$ cat src/rtl/reaction_timer_ctrl_pkg.sv
// Shared types and constants for the reaction-timer controller.
package rt_pkg;

  typedef enum logic [1:0] {IDLE, WAIT, GO, HOLD} state_t;
  typedef enum logic [1:0] {ST_NONE, ST_OK, ST_CHEAT, ST_TIMEOUT} status_t;

  localparam logic [15:0] LFSR_POLY = 16'hB400;
  localparam int TIME_W  = 14;
  localparam int DELAY_W = 17;

  // One step of the right-shifting Galois LFSR.
  function automatic logic [15:0] lfsr_step(input logic [15:0] v);
    return v[0] ? ((v >> 1) ^ LFSR_POLY) : (v >> 1);
  endfunction

endpackage

$ cat src/rtl/reaction_timer_ctrl_ms_tick_gen.sv
// Millisecond tick prescaler; a synchronous clear restarts a full period.
module ms_tick_gen #(
  parameter int TICK_DIV = 100000
) (
  input  logic clk,
  input  logic i_rst,
  input  logic i_clear,
  output logic o_tick
);

  localparam int CW = (TICK_DIV > 1) ? $clog2(TICK_DIV) : 1;
  localparam logic [CW-1:0] LAST = CW'(TICK_DIV - 1);

  logic [CW-1:0] r_cnt;

  always_ff @(posedge clk or posedge i_rst) begin
    if (i_rst) begin
      r_cnt <= '0;
    end else if (i_clear || (r_cnt == LAST)) begin
      r_cnt <= '0;
    end else begin
      r_cnt <= r_cnt + 1'b1;
    end
  end

  assign o_tick = (r_cnt == LAST);

endmodule

$ cat src/rtl/reaction_timer_ctrl.sv
// Reaction-timer sequencer: random arm delay, GO LED, ms reaction timing and
// display-hold handshake before returning to idle.
module reaction_timer_ctrl
  import rt_pkg::*;
#(
  parameter int          TICK_DIV     = 100000,
  parameter int          MIN_DELAY_MS = 1000,
  parameter logic [15:0] RAND_MASK    = 16'h0FFF,
  parameter int          MAX_MS       = 9999,
  parameter logic [15:0] LFSR_SEED    = 16'hACE1
) (
  input  logic              clk,
  input  logic              reset,
  input  logic              start,
  input  logic              stop,
  input  logic              display_wait_done,
  output logic              display_wait,
  output logic              led_go,
  output logic [TIME_W-1:0] time_ms,
  output logic [1:0]        status,
  output logic              result_valid,
  output logic              busy
);

  state_t               r_state, w_state_next;
  status_t              r_status, w_status_next;
  logic [15:0]          r_lfsr;
  logic [DELAY_W-1:0]   r_delay_ms, w_delay_next;
  logic [DELAY_W-1:0]   r_ms_cnt, w_ms_next;
  logic [TIME_W-1:0]    r_time_ms, w_time_next;
  logic                 r_led_go, w_led_next;
  logic                 r_result_valid, w_rv_next;
  logic                 r_display_wait, r_busy, r_hold_first;
  logic                 w_tick, w_tick_clear;
  logic [DELAY_W-1:0]   w_ms_inc;
  logic [TIME_W-1:0]    w_time_inc;

  ms_tick_gen #(.TICK_DIV(TICK_DIV)) u_tick (
    .clk     (clk),
    .i_rst   (reset),
    .i_clear (w_tick_clear),
    .o_tick  (w_tick)
  );

  assign w_ms_inc   = r_ms_cnt + 1'b1;
  assign w_time_inc = r_time_ms + 1'b1;

  always_comb begin
    w_state_next  = r_state;
    w_status_next = r_status;
    w_delay_next  = r_delay_ms;
    w_ms_next     = r_ms_cnt;
    w_time_next   = r_time_ms;
    w_led_next    = r_led_go;
    w_rv_next     = 1'b0;
    w_tick_clear  = 1'b0;
    case (r_state)
      IDLE: begin
        if (start) begin
          w_delay_next  = DELAY_W'(MIN_DELAY_MS) + DELAY_W'(r_lfsr & RAND_MASK);
          w_ms_next     = '0;
          w_status_next = ST_NONE;
          w_tick_clear  = 1'b1;
          w_state_next  = WAIT;
        end
      end
      WAIT: begin
        w_led_next = 1'b0;
        // Stop is checked first so an early press beats a coincident expiry.
        if (stop) begin
          w_status_next = ST_CHEAT;
          w_time_next   = '0;
          w_rv_next     = 1'b1;
          w_state_next  = HOLD;
        end else if (w_tick) begin
          w_ms_next = w_ms_inc;
          if (w_ms_inc == r_delay_ms) begin
            w_led_next   = 1'b1;
            w_time_next  = '0;
            w_tick_clear = 1'b1;
            w_state_next = GO;
          end
        end
      end
      GO: begin
        w_led_next = 1'b1;
        if (stop) begin
          w_led_next    = 1'b0;
          w_status_next = ST_OK;
          w_rv_next     = 1'b1;
          w_state_next  = HOLD;
        end else if (w_tick) begin
          if (w_time_inc >= TIME_W'(MAX_MS)) begin
            w_time_next   = TIME_W'(MAX_MS);
            w_led_next    = 1'b0;
            w_status_next = ST_TIMEOUT;
            w_rv_next     = 1'b1;
            w_state_next  = HOLD;
          end else begin
            w_time_next = w_time_inc;
          end
        end
      end
      HOLD: begin
        // The done flag may be left over from the previous hold on entry.
        if (!r_hold_first && display_wait_done) begin
          w_state_next = IDLE;
        end
      end
      default: w_state_next = IDLE;
    endcase
  end

  always_ff @(posedge clk or posedge reset) begin
    if (reset) begin
      r_state        <= IDLE;
      r_status       <= ST_NONE;
      r_lfsr         <= LFSR_SEED;
      r_delay_ms     <= '0;
      r_ms_cnt       <= '0;
      r_time_ms      <= '0;
      r_led_go       <= 1'b0;
      r_result_valid <= 1'b0;
      r_display_wait <= 1'b0;
      r_busy         <= 1'b0;
      r_hold_first   <= 1'b0;
    end else begin
      r_state        <= w_state_next;
      r_status       <= w_status_next;
      r_lfsr         <= lfsr_step(r_lfsr);
      r_delay_ms     <= w_delay_next;
      r_ms_cnt       <= w_ms_next;
      r_time_ms      <= w_time_next;
      r_led_go       <= w_led_next;
      r_result_valid <= w_rv_next;
      r_display_wait <= (w_state_next == HOLD);
      r_busy         <= (w_state_next != IDLE);
      r_hold_first   <= (r_state != HOLD) && (w_state_next == HOLD);
    end
  end

  assign display_wait = r_display_wait;
  assign led_go       = r_led_go;
  assign time_ms      = r_time_ms;
  assign status       = r_status;
  assign result_valid = r_result_valid;
  assign busy         = r_busy;

endmodule
$ cat config.mk
export PLATFORM = asap7
export DESIGN_NAME = reaction_timer_ctrl
export DESIGN_NICKNAME = d
export VERILOG_FILES = /design/src/rtl/reaction_timer_ctrl_pkg.sv /design/src/rtl/reaction_timer_ctrl_ms_tick_gen.sv /design/src/rtl/reaction_timer_ctrl.sv
export SDC_FILE = /design/constraint.sdc
export NUM_CORES = 1
export LEC_CHECK = 0
export BUFFER_PORTS_ARGS = -buffer_cell BUFx2_ASAP7_75t_R
export CAP_MARGIN = 30
export CORE_UTILIZATION = 52
export CORNER = BC
export CTS_BUF_LIST = BUFx16f_ASAP7_75t_R
export CTS_CLUSTER_DIAMETER = 15
export DETAILED_ROUTE_END_ITERATION = 12
export GPL_TIMING_DRIVEN = 0
export HOLD_SLACK_MARGIN = 15.0
export PLACE_DENSITY = 0.69
export SLEW_MARGIN = 25
export SYNTH_ARGS = -nofsm -noshare
export SYNTH_HDL_FRONTEND = slang
export SYNTH_SLANG_ARGS = --single-unit
export TNS_END_PERCENT = 10
$ cat constraint.sdc
# times in ps, capacitances in fF
create_clock -name clk -period 565 [get_ports clk]
set_input_delay 28.25 -clock clk [delete_from_list [all_inputs] [get_ports clk]]
set_output_delay 28.25 -clock clk [all_outputs]
set_load 2 [all_outputs]
$ cat asap7_excerpts/config.mk
# From asap7/config.mk (excerpt)
# A value set with ?= is a default, which the design's own settings replace.
export DONT_USE_CELLS          = *x1p*_ASAP7* *xp*_ASAP7*
export DONT_USE_CELLS          += SDF* ICG*
export MIN_ROUTING_LAYER       ?= M2
export MIN_CLK_ROUTING_LAYER   ?= M4
export MAX_ROUTING_LAYER       ?= M7
$ cat asap7_excerpts/tech.lef
# From asap7/lef/asap7_tech_1x_201209.lef (excerpt)
LAYER M2
  TYPE ROUTING ;
  DIRECTION HORIZONTAL ;
  WIDTH 0.018 ;
  PITCH 0.045 0.036 ;
END M2
LAYER M3
  TYPE ROUTING ;
  DIRECTION VERTICAL ;
  PITCH 0.036 ;
  WIDTH 0.018 ;
END M3
LAYER M4
  TYPE ROUTING ;
  DIRECTION HORIZONTAL ;
  PITCH 0.048 ;
  WIDTH 0.024 ;
END M4
LAYER M5
  TYPE ROUTING ;
  DIRECTION VERTICAL ;
  PITCH 0.048 ;
  WIDTH 0.024 ;
END M5
LAYER M6
  TYPE ROUTING ;
  DIRECTION HORIZONTAL ;
  PITCH 0.064 ;
  WIDTH 0.032 ;
END M6
LAYER M7
  TYPE ROUTING ;
  DIRECTION VERTICAL ;
  PITCH 0.064 ;
  WIDTH 0.032 ;
  TYPE ROUTING ;
  DIRECTION VERTICAL ;
END M7
# From asap7/lef/asap7sc7p5t_28_R_1x_220121a.lef (excerpt)
SITE asap7sc7p5t
  CLASS CORE ;
  SIZE 0.054 BY 0.270 ;
END asap7sc7p5t
$ cat asap7_excerpts/setRC.tcl
# From asap7/setRC.tcl (excerpt)
# kohm/um and fF/um, for estimates until the routed wires are extracted.
set_layer_rc -layer M2 -resistance 4.62311E-02 -capacitance 1.84542E-01
set_layer_rc -layer M3 -resistance 3.63251E-02 -capacitance 1.53955E-01
set_layer_rc -layer M4 -resistance 2.03083E-02 -capacitance 1.89434E-01
set_layer_rc -layer M5 -resistance 1.93005E-02 -capacitance 1.71593E-01
set_layer_rc -layer M6 -resistance 1.18619E-02 -capacitance 1.76146E-01
set_layer_rc -layer M7 -resistance 1.25311E-02 -capacitance 1.47030E-01
set_wire_rc -signal -resistance 3.23151E-02 -capacitance 1.73323E-01
set_wire_rc -clock -resistance 5.13971E-02 -capacitance 1.44549E-01
$ cat asap7_excerpts/cells.lib
/* An excerpt, not the whole library; the values are those that the flow read. It holds, for a
   selection of cell families, the type with the most total area after synthesis (run 1). It also
   covers part of the worst setup path after synthesis (run 1). Delay tables are given for some arcs
   of that path. Of an arc's conditions, only those that set its delay on the path are kept. The
   other tables are samples, cut to their first index points. Units and nominal conditions, the same
   in each file, are given once. Other cells, attributes and tables are omitted. */
/* asap7/lib/NLDM/asap7sc7p5t_AO_RVT_FF_nldm_211120.lib.gz */
library (asap7sc7p5t_AO_RVT_FF_nldm_211120) {
  delay_model : table_lookup;
  capacitive_load_unit (1,ff);
  leakage_power_unit : "1pW";
  time_unit : "1ps";
  voltage_unit : "1V";
  input_threshold_pct_fall : 50;
  input_threshold_pct_rise : 50;
  nom_temperature : 0;
  nom_voltage : 0.77;
  output_threshold_pct_fall : 50;
  output_threshold_pct_rise : 50;
  slew_lower_threshold_pct_fall : 10;
  slew_lower_threshold_pct_rise : 10;
  slew_upper_threshold_pct_fall : 90;
  slew_upper_threshold_pct_rise : 90;
  operating_conditions (PVT_0P77V_0C) {
    process : 1;
    temperature : 0;
    voltage : 0.77;
  }
  lu_table_template (delay_template_7x7_x1) {
    variable_1 : input_net_transition;
    variable_2 : total_output_net_capacitance;
  }
  cell (AO21x1_ASAP7_75t_R) {
    area : 0.08748;
    leakage_power () {
      value : 82.0151;
    }
    pin (Y) {
      direction : output;
      function : "(A1 * A2) + (B)";
      max_capacitance : 46.08;
    }
    pin (A1) {
      direction : input;
      capacitance : 0.620008;
      rise_capacitance : 0.620008;
      fall_capacitance : 0.611597;
    }
    pin (A2) {
      direction : input;
      capacitance : 0.634173;
      rise_capacitance : 0.634173;
      fall_capacitance : 0.634001;
    }
    pin (B) {
      direction : input;
      capacitance : 0.634463;
      rise_capacitance : 0.626818;
      fall_capacitance : 0.634463;
    }
  }
  cell (AOI22x1_ASAP7_75t_R) {
    area : 0.1458;
    pin (Y) {
      direction : output;
      function : "(!A1 * !B1) + (!A1 * !B2) + (!A2 * !B1) + (!A2 * !B2)";
      max_capacitance : 46.08;
      timing () {
        related_pin : "A2";
        timing_sense : negative_unate;
        timing_type : combinational;
        when : "(A1 * !B1 * B2)";
        cell_rise (delay_template_7x7_x1) {
          index_1 ("5, 10, 20, 40, 80, 160, 320");
          index_2 ("0.72, 1.44, 2.88, 5.76, 11.52, 23.04, 46.08");
          values ( \
            "8.3588, 10.314, 14.0665, 21.452, 36.1019, 65.2797, 123.576", \
            "9.84388, 11.6912, 15.4806, 22.9356, 37.6025, 66.7797, 125.049", \
            "12.3143, 14.6556, 18.6225, 25.9836, 40.6921, 69.8301, 128.122", \
            "15.7947, 18.8215, 23.9511, 32.3951, 47.1632, 76.4916, 134.293", \
            "20.6173, 24.5355, 31.0915, 42.2538, 59.7625, 89.0254, 146.912", \
            "27.6393, 32.6268, 41.1018, 55.6657, 78.5849, 114.418, 173.787", \
            "38.2919, 44.5603, 55.6535, 73.7382, 104.24, 150.652, 223.837" \
          );
        }
      }
    }
    pin (A1) {
      direction : input;
      capacitance : 1.19891;
      rise_capacitance : 1.19891;
      fall_capacitance : 1.18192;
    }
    pin (A2) {
      direction : input;
      capacitance : 1.33496;
      rise_capacitance : 1.33496;
      fall_capacitance : 1.33453;
    }
    pin (B1) {
      direction : input;
      capacitance : 1.10319;
      rise_capacitance : 1.10246;
      fall_capacitance : 1.10319;
    }
    pin (B2) {
      direction : input;
      capacitance : 1.24856;
      rise_capacitance : 1.23395;
      fall_capacitance : 1.24856;
    }
  }
}
/* asap7/lib/NLDM/asap7sc7p5t_INVBUF_RVT_FF_nldm_220122.lib.gz */
library (asap7sc7p5t_INVBUF_RVT_FF_nldm_211120) {
  lu_table_template (delay_template_7x7_x1) {
    variable_1 : input_net_transition;
    variable_2 : total_output_net_capacitance;
  }
  cell (BUFx6f_ASAP7_75t_R) {
    area : 0.1458;
    pin (Y) {
      direction : output;
      function : "A";
      max_capacitance : 184.32;
      timing () {
        related_pin : "A";
        timing_sense : positive_unate;
        timing_type : combinational;
        cell_rise (delay_template_7x7_x1) {
          index_1 ("5, 10, 20, 40, 80, 160, 320");
          index_2 ("2.88, 5.76, 11.52, 23.04, 46.08, 92.16, 184.32");
          values ( \
            "11.1796, 12.8783, 15.8158, 21.211, 31.6714, 52.4367, 93.878", \
            "12.7552, 14.4453, 17.3573, 22.7503, 33.1754, 54.0266, 95.4381", \
            "15.2904, 17.0001, 19.9247, 25.3504, 35.7968, 56.5456, 97.9057", \
            "18.7636, 20.5212, 23.5191, 28.9429, 39.4394, 60.216, 101.649", \
            "23.2679, 25.1298, 28.2278, 33.6601, 44.03, 64.9119, 106.453", \
            "28.7549, 30.8306, 34.1025, 39.6278, 50.11, 70.8639, 112.367", \
            "34.8474, 37.2272, 40.9109, 46.8083, 57.3144, 77.7961, 119.399" \
          );
        }
      }
    }
    pin (A) {
      direction : input;
      capacitance : 1.33316;
      rise_capacitance : 1.33316;
      fall_capacitance : 1.32962;
    }
  }
}
/* asap7/lib/NLDM/asap7sc7p5t_OA_RVT_FF_nldm_211120.lib.gz */
library (asap7sc7p5t_OA_RVT_FF_nldm_211120) {
  cell (OAI21x1_ASAP7_75t_R) {
    area : 0.11664;
    leakage_power () {
      value : 91.5746;
    }
    pin (Y) {
      direction : output;
      function : "(!A1 * !A2) + (!B)";
      max_capacitance : 46.08;
    }
    pin (A1) {
      direction : input;
      capacitance : 1.23921;
      rise_capacitance : 1.23921;
      fall_capacitance : 1.22492;
    }
    pin (A2) {
      direction : input;
      capacitance : 1.07892;
      rise_capacitance : 1.07761;
      fall_capacitance : 1.07892;
    }
    pin (B) {
      direction : input;
      capacitance : 1.37889;
      rise_capacitance : 1.37827;
      fall_capacitance : 1.37889;
    }
  }
}
/* asap7/lib/NLDM/asap7sc7p5t_SIMPLE_RVT_FF_nldm_211120.lib.gz */
library (asap7sc7p5t_SIMPLE_RVT_FF_nldm_250407) {
  lu_table_template (delay_template_7x7) {
    variable_1 : input_net_transition;
    variable_2 : total_output_net_capacitance;
  }
  cell (XNOR2x2_ASAP7_75t_R) {
    area : 0.16038;
    pin (Y) {
      direction : output;
      function : "(A * B) + (!A * !B)";
      max_capacitance : 92.16;
      timing () {
        related_pin : "A";
        timing_sense : non_unate;
        timing_type : combinational;
        cell_rise (delay_template_7x7) {
          index_1 ("5, 10, 20, 40, 80, 160, 320");
          index_2 ("1.44, 2.88, 5.76, 11.52, 23.04, 46.08, 92.16");
          values ( \
            "20.7353, 23.0027, 27.0735, 34.8093, 50.057, 80.4482, 141.163", \
            "21.8907, 24.1635, 28.2302, 35.9698, 51.2082, 81.6053, 142.325", \
            "23.9129, 26.1828, 30.26, 37.9975, 53.2424, 83.6396, 144.36", \
            "26.8231, 29.0927, 33.1683, 40.911, 56.1569, 86.5518, 147.274", \
            "31.0096, 33.2846, 37.3655, 45.1078, 60.3724, 90.7595, 151.457", \
            "37.1066, 39.3993, 43.4907, 51.2607, 66.5124, 96.9251, 157.647", \
            "45.9423, 48.2674, 52.3752, 60.1464, 75.4276, 105.762, 166.506" \
          );
        }
      }
    }
    pin (A) {
      direction : input;
      capacitance : 1.08224;
      rise_capacitance : 1.07583;
      fall_capacitance : 1.08224;
    }
    pin (B) {
      direction : input;
      capacitance : 1.01434;
      rise_capacitance : 1.01434;
      fall_capacitance : 0.918217;
    }
  }
}
/* asap7/lib/NLDM/asap7sc7p5t_SEQ_RVT_FF_nldm_220123.lib */
library (asap7sc7p5t_SEQ_RVT_FF_nldm_220123) {
  power_lut_template (passive_power_template_7x1) {
    variable_1 : input_transition_time;
  }
  cell (DFFASRHQNx1_ASAP7_75t_R) {
    area : 0.37908;
    leakage_power () {
      value : 190.671;
    }
    pin (QN) {
      direction : output;
      function : "IQN";
      max_capacitance : 46.08;
    }
    pin (CLK) {
      direction : input;
      capacitance : 0.503152;
      rise_capacitance : 0.503152;
      fall_capacitance : 0.502958;
      internal_power () {
        when : "(!D * !RESETN * !SETN * !QN)";
        rise_power (passive_power_template_7x1) {
          index_1 ("5, 10, 20");
          values ( \
            "0.3345, 0.32966, 0.324972" \
          );
        }
      }
    }
    pin (D) {
      direction : input;
      capacitance : 0.623429;
      rise_capacitance : 0.623429;
      fall_capacitance : 0.620511;
    }
    pin (RESETN) {
      direction : input;
      capacitance : 0.802909;
      rise_capacitance : 0.802909;
      fall_capacitance : 0.800303;
    }
    pin (SETN) {
      direction : input;
      capacitance : 1.16446;
      rise_capacitance : 1.16211;
      fall_capacitance : 1.16446;
    }
    ff (IQN,IQNN) {
      clear : "!SETN";
      clocked_on : "CLK";
      next_state : "!D";
      preset : "!RESETN";
    }
  }
}
Word level (Yosys, flattened, before mapping)
Index checks and enable logic that the tools add are counted.
Operators by class
  add/subtract/negate cells: 4
  $lt $le $gt $ge: 1
  eq/ne operators: 17
  reductions and logical operators: 13
  mux-type cells: 42
  bitwise operators: 1
Operators by type and width (count)
  $mux 14: 6
  $mux 17: 4
  $add 17x1->17 const B: 2
  $pmux 17 s2: 1
  $pmux 14 s2: 1
  $mux 2: 13
  $eq 17x17->1: 1
  $eq 17x17->1 const B: 1
  $mux 16: 1
  $add 14x1->14 const B: 1
  $ge 14x14->1 const B: 1
  $add 10x12->13 const A: 1
  $mux 1: 11
  $ne 2x2->1 const B: 5
  $reduce_and 5->1: 2
  $pmux 2 s4: 1
  $eq 2x2->1 const B: 3
  $ne 3x2->1 const B: 2
  $ne 3x3->1 const B: 2
  $pmux 1 s2: 3
  $pmux 2 s3: 1
  $reduce_bool 2->1: 3
  $ne 2x1->1 const B: 2
  $not 3->4: 1
  other kinds (8): 9
Storage, ports and cells
  output and inout port bits: 20
  register bits: 90
  bits of input ports: 5
  word-level logic and storage cells: 90

Longest topological paths before layout
Gate-level depths: netlist (run 1).
  word-level depth: 8
  gate-level depth with buffers: 11
  depth with buffers taken out: 8

By module
From an unflattened synthesis (run 1), not the netlist that was laid out.
Unflattened totals
  cell total of the unflattened synthesis: 511
  area, all modules: 73.439 µm²
Modules (own cells, without submodules)
  reaction_timer_ctrl: instances 1, sequential area each 25.777 µm², area each 59.865 µm², cells an instance 421
  ms_tick_gen: instances 1, sequential area each 6.444 µm², area each 13.574 µm², cells an instance 90

Worst setup path after synthesis (run 1)
No wires, ideal clock.
  path type: flip-flop to flip-flop
  start point: register r_ms_cnt[2]
  end point: register r_time_ms[9] (netlist: time_ms[9])
  setup slack: 269.9 ps
  setup time: 15.5 ps
  period minus slack after synthesis: 295.1 ps
  stages on the path, launching flop included: 10
  arrival time: 279.6 ps
  buffers on the path: 1
  required time: 549.5 ps
  cell sequence: DFFASRHQNx1 -> OR5x1 -> OR3x1 -> XNOR2x2 -> AND5x1 -> AND5x2 -> OA21x2 -> BUFx6f -> OAI21x1 -> AOI22x1
On the way
  word-level cells in the longest chain between the ends: 4
RTL lines
  from (decl): line reaction_timer_ctrl.sv:29  | logic [DELAY_W-1:0] r_ms_cnt, w_ms_next;
  from (signal assigned): line reaction_timer_ctrl.sv:132  | r_ms_cnt <= w_ms_next;
  $add 17x1->17: line reaction_timer_ctrl.sv:45  | assign w_ms_inc = r_ms_cnt + 1'b1;
  $eq 17x17->1: line reaction_timer_ctrl.sv:77  | if (w_ms_inc == r_delay_ms) begin
  $ne 3x3->1 (no source line)
  $reduce_and 5->1 (no source line)
  to (signal assigned): line reaction_timer_ctrl.sv:133  | r_time_ms <= w_time_next;
  to (decl): line reaction_timer_ctrl.sv:30  | logic [TIME_W-1:0] r_time_ms, w_time_next;
Every way passes these cells.
A chain may end at the register's enable or synchronous reset.

Worst setup path after layout (run 1)
  start point: register r_ms_cnt[2]
  end point: register r_time_ms[11] (netlist: time_ms[11])
Same word-level chain as after synthesis.

Use of the excerpt's cells after synthesis (run 1)
Instances and area
  DFFASRHQNx1: count 85, area of all instances 32.222 µm²
  OAI21x1: count 35, area of all instances 4.082 µm²
  AO21x1: count 41, area of all instances 3.587 µm²
  XNOR2x2: count 21, area of all instances 3.368 µm²
  AOI22x1: count 4, area of all instances 0.583 µm²
  BUFx6f: count 3, area of all instances 0.437 µm²
  types not in the excerpt (33): count 324, area of all instances 28.810 µm²
  all cells: count 513, area of all instances 73.090 µm²

Cell delays on the worst setup path before layout (run 1)
No wires, ideal clock.
Start of the path
  path type: flip-flop to flip-flop
  launch clock arrival: 0.0 ps
Arcs
  DFFASRHQNx1: pins CLK->QN, transitions rise->fall, input slew 0.0 ps, fanout 6, load capacitance 4.77 fF, arc delay 51.5 ps
  OR5x1: pins C->Y, transitions fall->fall, input slew 35.8 ps, fanout 5, load capacitance 4.01 fF, arc delay 46.8 ps
  OR3x1: pins C->Y, transitions fall->fall, input slew 28.2 ps, fanout 4, load capacitance 3.96 fF, arc delay 33.1 ps
  XNOR2x2: pins A->Y, transitions fall->rise, input slew 24.3 ps, fanout 1, load capacitance 0.52 fF, arc delay 23.1 ps
  AND5x1: pins C->Y, transitions rise->rise, input slew 6.5 ps, fanout 1, load capacitance 1.07 fF, arc delay 29.3 ps
  AND5x2: pins C->Y, transitions rise->rise, input slew 14.3 ps, fanout 4, load capacitance 2.88 fF, arc delay 31.7 ps
  OA21x2: pins A2->Y, transitions rise->rise, input slew 16.4 ps, fanout 5, load capacitance 5.46 fF, arc delay 24.8 ps
  BUFx6f: pins A->Y, transitions rise->rise, input slew 20.3 ps, fanout 10, load capacitance 8.75 fF, arc delay 18.6 ps
  OAI21x1: pins B->Y, transitions rise->fall, input slew 12.4 ps, fanout 1, load capacitance 1.33 fF, arc delay 9.7 ps
  AOI22x1: pins A2->Y, transitions fall->rise, input slew 15.8 ps, fanout 1, load capacitance 0.62 fF, arc delay 11.0 ps
End of the path
  arrival time: 279.6 ps
  required time: 549.5 ps
  setup slack: 269.9 ps

==> metrics.md, run 1 <==
| Metric | Value |
|---|---|
| Status | completed |
| Period utilisation layout | 0.562 |
| Layout cell share with drive strength beyond 1 | 0.267 |
| Syn-to-layout area delta | 17.6% |
| Worst Clk Skew | 4.02 ps |
| Leak | 44.3 nW |
| CTS Sinks | 85 |
| Worst Setup Start Kind | register |
| RSZ-0062 raised after global routing | no |
| Synth Warn # | 1 |
| Min Tclk post-route | 318 ps |
| First DRT Iteration DRCs | 99 |
| CTS clock-pin slew for the worst setup and hold paths | ~10 ps |
| Number of global-route vias before repair | 4507 |
| WHS | 17.5 ps |
| Largest net degree at the start of global routing | 33 |
| Netlist Area Pre-Place | 73.1 µm² |
| Via density | ~6.9 |
| Clock buffer depth | 2 |
| H-Tree Level Count | 3 |
| Fin. max-slew vios | 0 |
| Worst r2r src | r_ms_cnt[2]$_DFFE_PP0P_ |
| WP data arrival | 340 ps |
| CP Class | register to register |
| HP Class | input port to register |
| CP max FO | 6 |
| DRC viols | 0 |
| Finish-stage setup viols | 0 |
| FF/Latch Area | 32.2 µm² |
| Ports | 25 |
| Highest ir drop seen on vdd | 4.22 mV |
| Asr flop ratio synth | 1.00 |
| Avg Cell Area, Syn | 0.142 µm² |
| Most frequent cells in the layout | DFFASRHQNx1, TIEHIx1, INVx1, BUFx2, AO21x1 |
| MaxCap Viol Count | 0 |
| Crit end category | register |
| Worst-skew pair later-pin latency | around 39 ps |
| Cell area power density | 11200 nW/µm² |
| Flops & latches, synth | 85 |
| Multi-input logic area | 36.0 µm² |
| Tot GR Track Use | 0.0844 |
| Initial Util | 0.532 |
| DRT M2 WL | 519 µm |
| Max Clock Freq | roughly 3.1 GHz |
| M4 Routed Length | 97 µm |
| Ys flop type | DFFASRHQNx1 |
| Synth Instances | 513 |
| Placed wire-length estimate | 937 µm |
| WL final | ~1.3 mm |
| CP Data Required Time | 587 ps |
| Port Buffers | 24 |
| Final hold vios | 0 |
| Core area | approximately 140 µm² |
| Crit path from | r_ms_cnt[2]$_DFFE_PP0P_ |
| CTS root buffer | BUFx16f |
| Layout Nets | 643 |
| 1st-pass router iterations | 4 |
| N_diodes | 0 |
| Num CTS Buffers | 9 |
| DIE WIDTH | 13.9 µm |
| Vias | 5059 |
| Gates resized, CTS repair | 0 |
| Die H | 13.9 µm |
| Final ANT Viol Nets | 0 |
| Sequential share of the synthesized area | 0.441 |
| Hold path start | stop |
| Global placer's final weighted congestion | 0.575 |
| Row cnt | 43 |
| Slew margin rel. | 0.776 |
| Total global routing overflow | 0 |
| Setup TNS | 0 ps |
| CTS tree | built |
| Synth unique cells | 39 |
| M3 wire length | 637 µm |
| Worst-margin pin slew | 71.8 ps |
| Fillers | 760 |
| Global-route wire length before repair | 2.13 mm |
| Die footprint | 192 µm² |
| WL per Instance | ~1.8 µm |
[Yosys cell counts (all sizes together), types with 3 or more instances]
library cell | number | share of area
XOR2 | 6 | 0.013
AOI22 | 4 | 0.0080
INV | 64 | 0.038
OR5 | 5 | 0.0080
AO32 | 6 | 0.0096
OA211 | 3 | 0.0048
BUF | 23 | 0.028
AND4 | 6 | 0.0084
OAI21 | 35 | 0.056
OA31 | 3 | 0.0090
AND5 | 5 | 0.010
AO21 | 41 | 0.049
OR4 | 13 | 0.019
AND3 | 25 | 0.030
NOR2 | 16 | 0.019
AOI21 | 11 | 0.018
DFFASRHQN | 85 | 0.44
XNOR2 | 22 | 0.048
NOR3 | 4 | 0.0088
NAND2 | 37 | 0.044
AND2 | 21 | 0.025
OR2 | 15 | 0.020
OA21 | 25 | 0.035
OR3 | 31 | 0.038
[kinds of logic (layout without fill, tap and decap cells)]
| family | after synthesis | in the layout | synth area share |
|---|---|---|---|
| AO/OA/AOI/OAI | 134 | 134 | 0.201 |
| XOR/XNOR | 28 | 28 | 0.0616 |
| buffers and inverters | 87 | 133 | 0.0658 |
| flip-flops | 85 | 85 | 0.441 |
| other | 1 | 85 | 0.000598 |
| AND/OR/NAND/NOR | 178 | 178 | 0.230 |
[worst max-delay path, stage by stage (launching register included)]
cell and delay [ps]:
DFFASRHQNx1 57, OR5x1 49, OR3x1 35, XNOR2x2 24, AND5x1 30, AND5x2 34, OA21x2 27, NAND2x1 24
OAI21x1 17
[state kept, by name, indices dropped and copies added (netlist names)]
name / cells
r_ms_cnt: 17
u_tick.r_cnt: 17
r_lfsr: 16
time_ms: 14
r_delay_ms: 13
r_state: 2
status: 2
busy: 1
display_wait: 1
led_go: 1
r_hold_first: 1
[layout make-up]
| type | instances | share of cell area |
|---|---|---|
| multi-input combinational | 340 | 0.419 |
| tie | 85 | 0.0432 |
| timing repair buffer | 30 | 0.0312 |
| inverter | 64 | 0.0329 |
| clock buffer | 9 | 0.0336 |
| sequential | 85 | 0.375 |
| buffer | 23 | 0.0234 |
| clock inverter | 7 | 0.0127 |
| tap | 86 | 0.0292 |
[routing by layer]
layer | share of wire | global-route usage | vias to the layer above
M6 | 0 | 0 | 0
M5 | 0.021 | 0.0255 | 0
M7 | 0 | 0 | -
M1 | - | - | 1911
M4 | 0.076 | 0.0201 | 22
M3 | 0.50 | 0.166 | 240
M2 | 0.40 | 0.203 | 2886
[repair_timing]
action / 4_1_cts / 5_1_grt
endpoints found under the setup margin: 0 / 0
hold buffers: 4 / 0
endpoints found under the hold margin: 26 / 0
setup buffers: 0 / 0
[path summary, 6_finish.rpt]
kind                       depth (start not counted)  slack [ps]                      end
setup / recovery                                   8         247  time_ms[11]$_DFFE_PP0P_
setup reg to reg                                   8         247  time_ms[11]$_DFFE_PP0P_
min in group asynchronous                          4          26   time_ms[4]$_DFFE_PP0P_
hold reg to reg                                    1          31     r_lfsr[11]$_DFF_PP1_
max in group asynchronous                          5         469      r_lfsr[7]$_DFF_PP1_
hold / removal                                     2          18   r_hold_first$_DFF_PP0_
[power breakdown]
group          leakage, nW  internal (mW)  switching [mW]  total [mW]
Sequential            9.09          0.243          0.0499       0.293
Clock                 3.47          0.153           0.106       0.260
Combinational         31.7          0.202           0.208       0.410
Total                 44.3          0.599           0.364       0.963
[through the flow]
step / setup slack [ps] / total power, mW / area [µm²] / cells / util
after floorplan: 270 / 0.648 / 76.8 / 597 / -
after global placement: 236 / 0.695 / 81.0 / 707 / 0.590
after detailed placement: 250 / 0.702 / 81.7 / 709 / 0.595
after CTS: 250 / 0.965 / 86.0 / 729 / 0.626
after global routing: 239 / 0.995 / 86.0 / 729 / 0.626
final: 247 / 0.963 / 86.0 / 729 / 0.626
(Power assumes the default switching activity.)
==> run 2: changes to the inputs <==
- PLACE_DENSITY: 0.69 -> 0.72
- clock period: 565 -> 267 ps (I/O delays scaled with it)
==> metrics.md, run 2 (synthesized netlist as in run 1, its figures left out) <==
| Metric | Value |
|---|---|
| Via density | between 6 and 7 |
| Most frequent cells in the layout | DFFASRHQNx1, TIEHIx1, INVx1, BUFx2, AO21x1 |
| CTS clock-pin slew for the worst setup and hold paths | 9 ps |
| Cells after DPL | 708 |
| CP max FO | 7 |
| Vias | between 5000 and 6000 |
| Cell area power density | 23300 nW/µm² |
| Clock buffer depth | 2 |
| CP Data Required Time | 288 ps |
| H-Tree Level Count | 3 |
| DIE WIDTH | approximately 14 µm |
| Hold EP | status[1]$_DFFE_PP0P_ |
| Fin worst setup slack | -24.8 ps |
| Failing checks | setup timing |
| Largest regs | r_ms_cnt (17), u_tick.r_cnt (17), r_lfsr (16) |
| Post-layout util | 0.650 |
| Hold path start | start |
| N_diodes | 0 |
| MaxCap Viol Count | 0 |
| Die H | 13.9 µm |
| Tot GR Track Use | 0.0888 |
| Syn-to-layout area delta | 22.0% |
| Global placer's final weighted congestion | ~0.56 |
| Total global routing overflow | 0 |
| WL final | 1.37 mm |
| Layout cell share with drive strength beyond 1 | 0.319 |
| Worst Setup Start Kind | register |
| CP Class | register to register |
| Worst-margin pin slew | between 100 and 150 ps |
| Slew margin rel. | 0.625 |
| Hold Path Cell Cnt | 6 |
| DRC viols | 0 |
| R2R cell count | 11 |
| Port Buffers | 24 |
| Worst Clk Skew | 4.42 ps |
| Largest net degree at the start of global routing | 46 |
| Crit end category | register |
| Reg-to-Reg End | time_ms[9]$_DFFE_PP0P_ |
| Layout Nets | 680 |
| Number of global-route vias before repair | around 4700 |
| Global-route wire length before repair | roughly 2.2 mm |
| Min Tclk post-route | 292 ps |
| CTS Sinks | 85 |
| Final hold vios | 0 |
| Fillers | 683 |
| Finish-stage setup viols | 19 |
| WP data arrival | between 300 and 400 ps |
| Non-Filler Instances | around 760 |
| Highest ir drop seen on vdd | roughly 10 mV |
| Flop2flop setup slack | -25 ps |
| Status | finished, violations left |
| WHS | about 22 ps |
| Setup TNS | -334 ps |
| Fin. max-slew vios | 0 |
| First DRT Iteration DRCs | 101 |
| Row cnt | 43 |
| CTS tree | built |
| Worst-skew pair later-pin latency | 39 ps |
| CTS root buffer | BUFx16f |
| Final ANT Viol Nets | 0 |
| Max Clock Freq | 3.43 GHz |
| Initial Util | 0.532 |
| WL per Instance | 1.80 µm |
| Ports | 25 |
| HP Class | input port to register |
| Period utilisation layout | 1.09 |
| Placed wire-length estimate | about 950 µm |
| Core area | about 140 µm² |
| Worst r2r src | r_ms_cnt[1]$_DFFE_PP0P_ |
| Die footprint | 192 µm² |
| Num CTS Buffers | 9 |
| 1st-pass router iterations | 4 |
| Leak | 48.8 nW |
| RSZ-0062 raised after global routing | yes |
## run 2: layer usage
layer  vias up  GRT usage  wire length (µm)  share of wire
M7           -          0                 0              0
M6           0          0                 0              0
M5           0     0.0263                34          0.025
M4          41     0.0176               107          0.078
M3         286      0.180               701           0.51
M2        2916      0.211               530           0.39
M1        1982          -                 -              -
## run 2: critical path, cell delays in order, from the launching register on
cell and delay [ps]:
DFFASRHQNx1 38, BUFx3 18, OR4x2 37, BUFx6f 21, AO22x2 20, NAND2x1 9
AND5x2 28, AND5x2 30, OA21x2 29, BUFx6f 18, OAI21x1 10, AOI22x1 12
## run 2: layout make-up
class	count	area [µm²]	share of cell area
flip-flops and latches	85	32.2	0.361
repair buffers	67	5.80	0.0651
multi-input cells	340	36.8	0.413
well taps	86	2.51	0.0281
inverters	64	2.84	0.0319
plain buffers	23	2.10	0.0235
clock inverters	5	0.292	0.00327
tie cells	85	3.72	0.0417
clock buffers	9	2.89	0.0324
## run 2: stage by stage
stage	area [µm²]	setup WS, ps	power (mW)
finish	89.2	-24.8	2.08
global route	89.2	-33.0	2.15
CTS	88.0	-23.8	2.06
detailed placement	81.4	-37.8	1.49
global placement	81.0	-46.5	1.48
floorplan	76.8	-19.0	1.37
## run 2: worst max-delay path by stage
stage                       startpoint                endpoint  slack (ps)  cells after the start
2_1_floorplan  r_ms_cnt[0]$_DFFE_PP0P_  time_ms[9]$_DFFE_PP0P_         -19                     10
3_5_place_dp   r_ms_cnt[2]$_DFFE_PP0P_  time_ms[9]$_DFFE_PP0P_         -38                     10
4_1_cts        r_ms_cnt[1]$_DFFE_PP0P_  time_ms[9]$_DFFE_PP0P_         -24                     10
6_report       r_ms_cnt[1]$_DFFE_PP0P_  time_ms[9]$_DFFE_PP0P_         -25                     11
3_3_place_gp                     reset    r_lfsr[15]$_DFF_PP1_         -47                      2
5_1_grt        r_ms_cnt[1]$_DFFE_PP0P_  time_ms[9]$_DFFE_PP0P_         -33                     11
## run 2: power by group
group | switching [mW] | internal, mW | total (mW)
registers | 0.0952 | 0.516 | 0.611
logic | 0.478 | 0.488 | 0.966
clock network | 0.194 | 0.311 | 0.505
total | 0.767 | 1.32 | 2.08
## run 2: repair_timing
action / 4_1_cts / 5_1_grt
setup buffers: 22 / 11
endpoints found under the setup margin: 34 / 31
hold buffers: 7 / 1
gates cloned: 1 / 0
gates resized for setup: 18 / 3
pin swaps: 24 / 12
endpoints found under the hold margin: 45 / 2
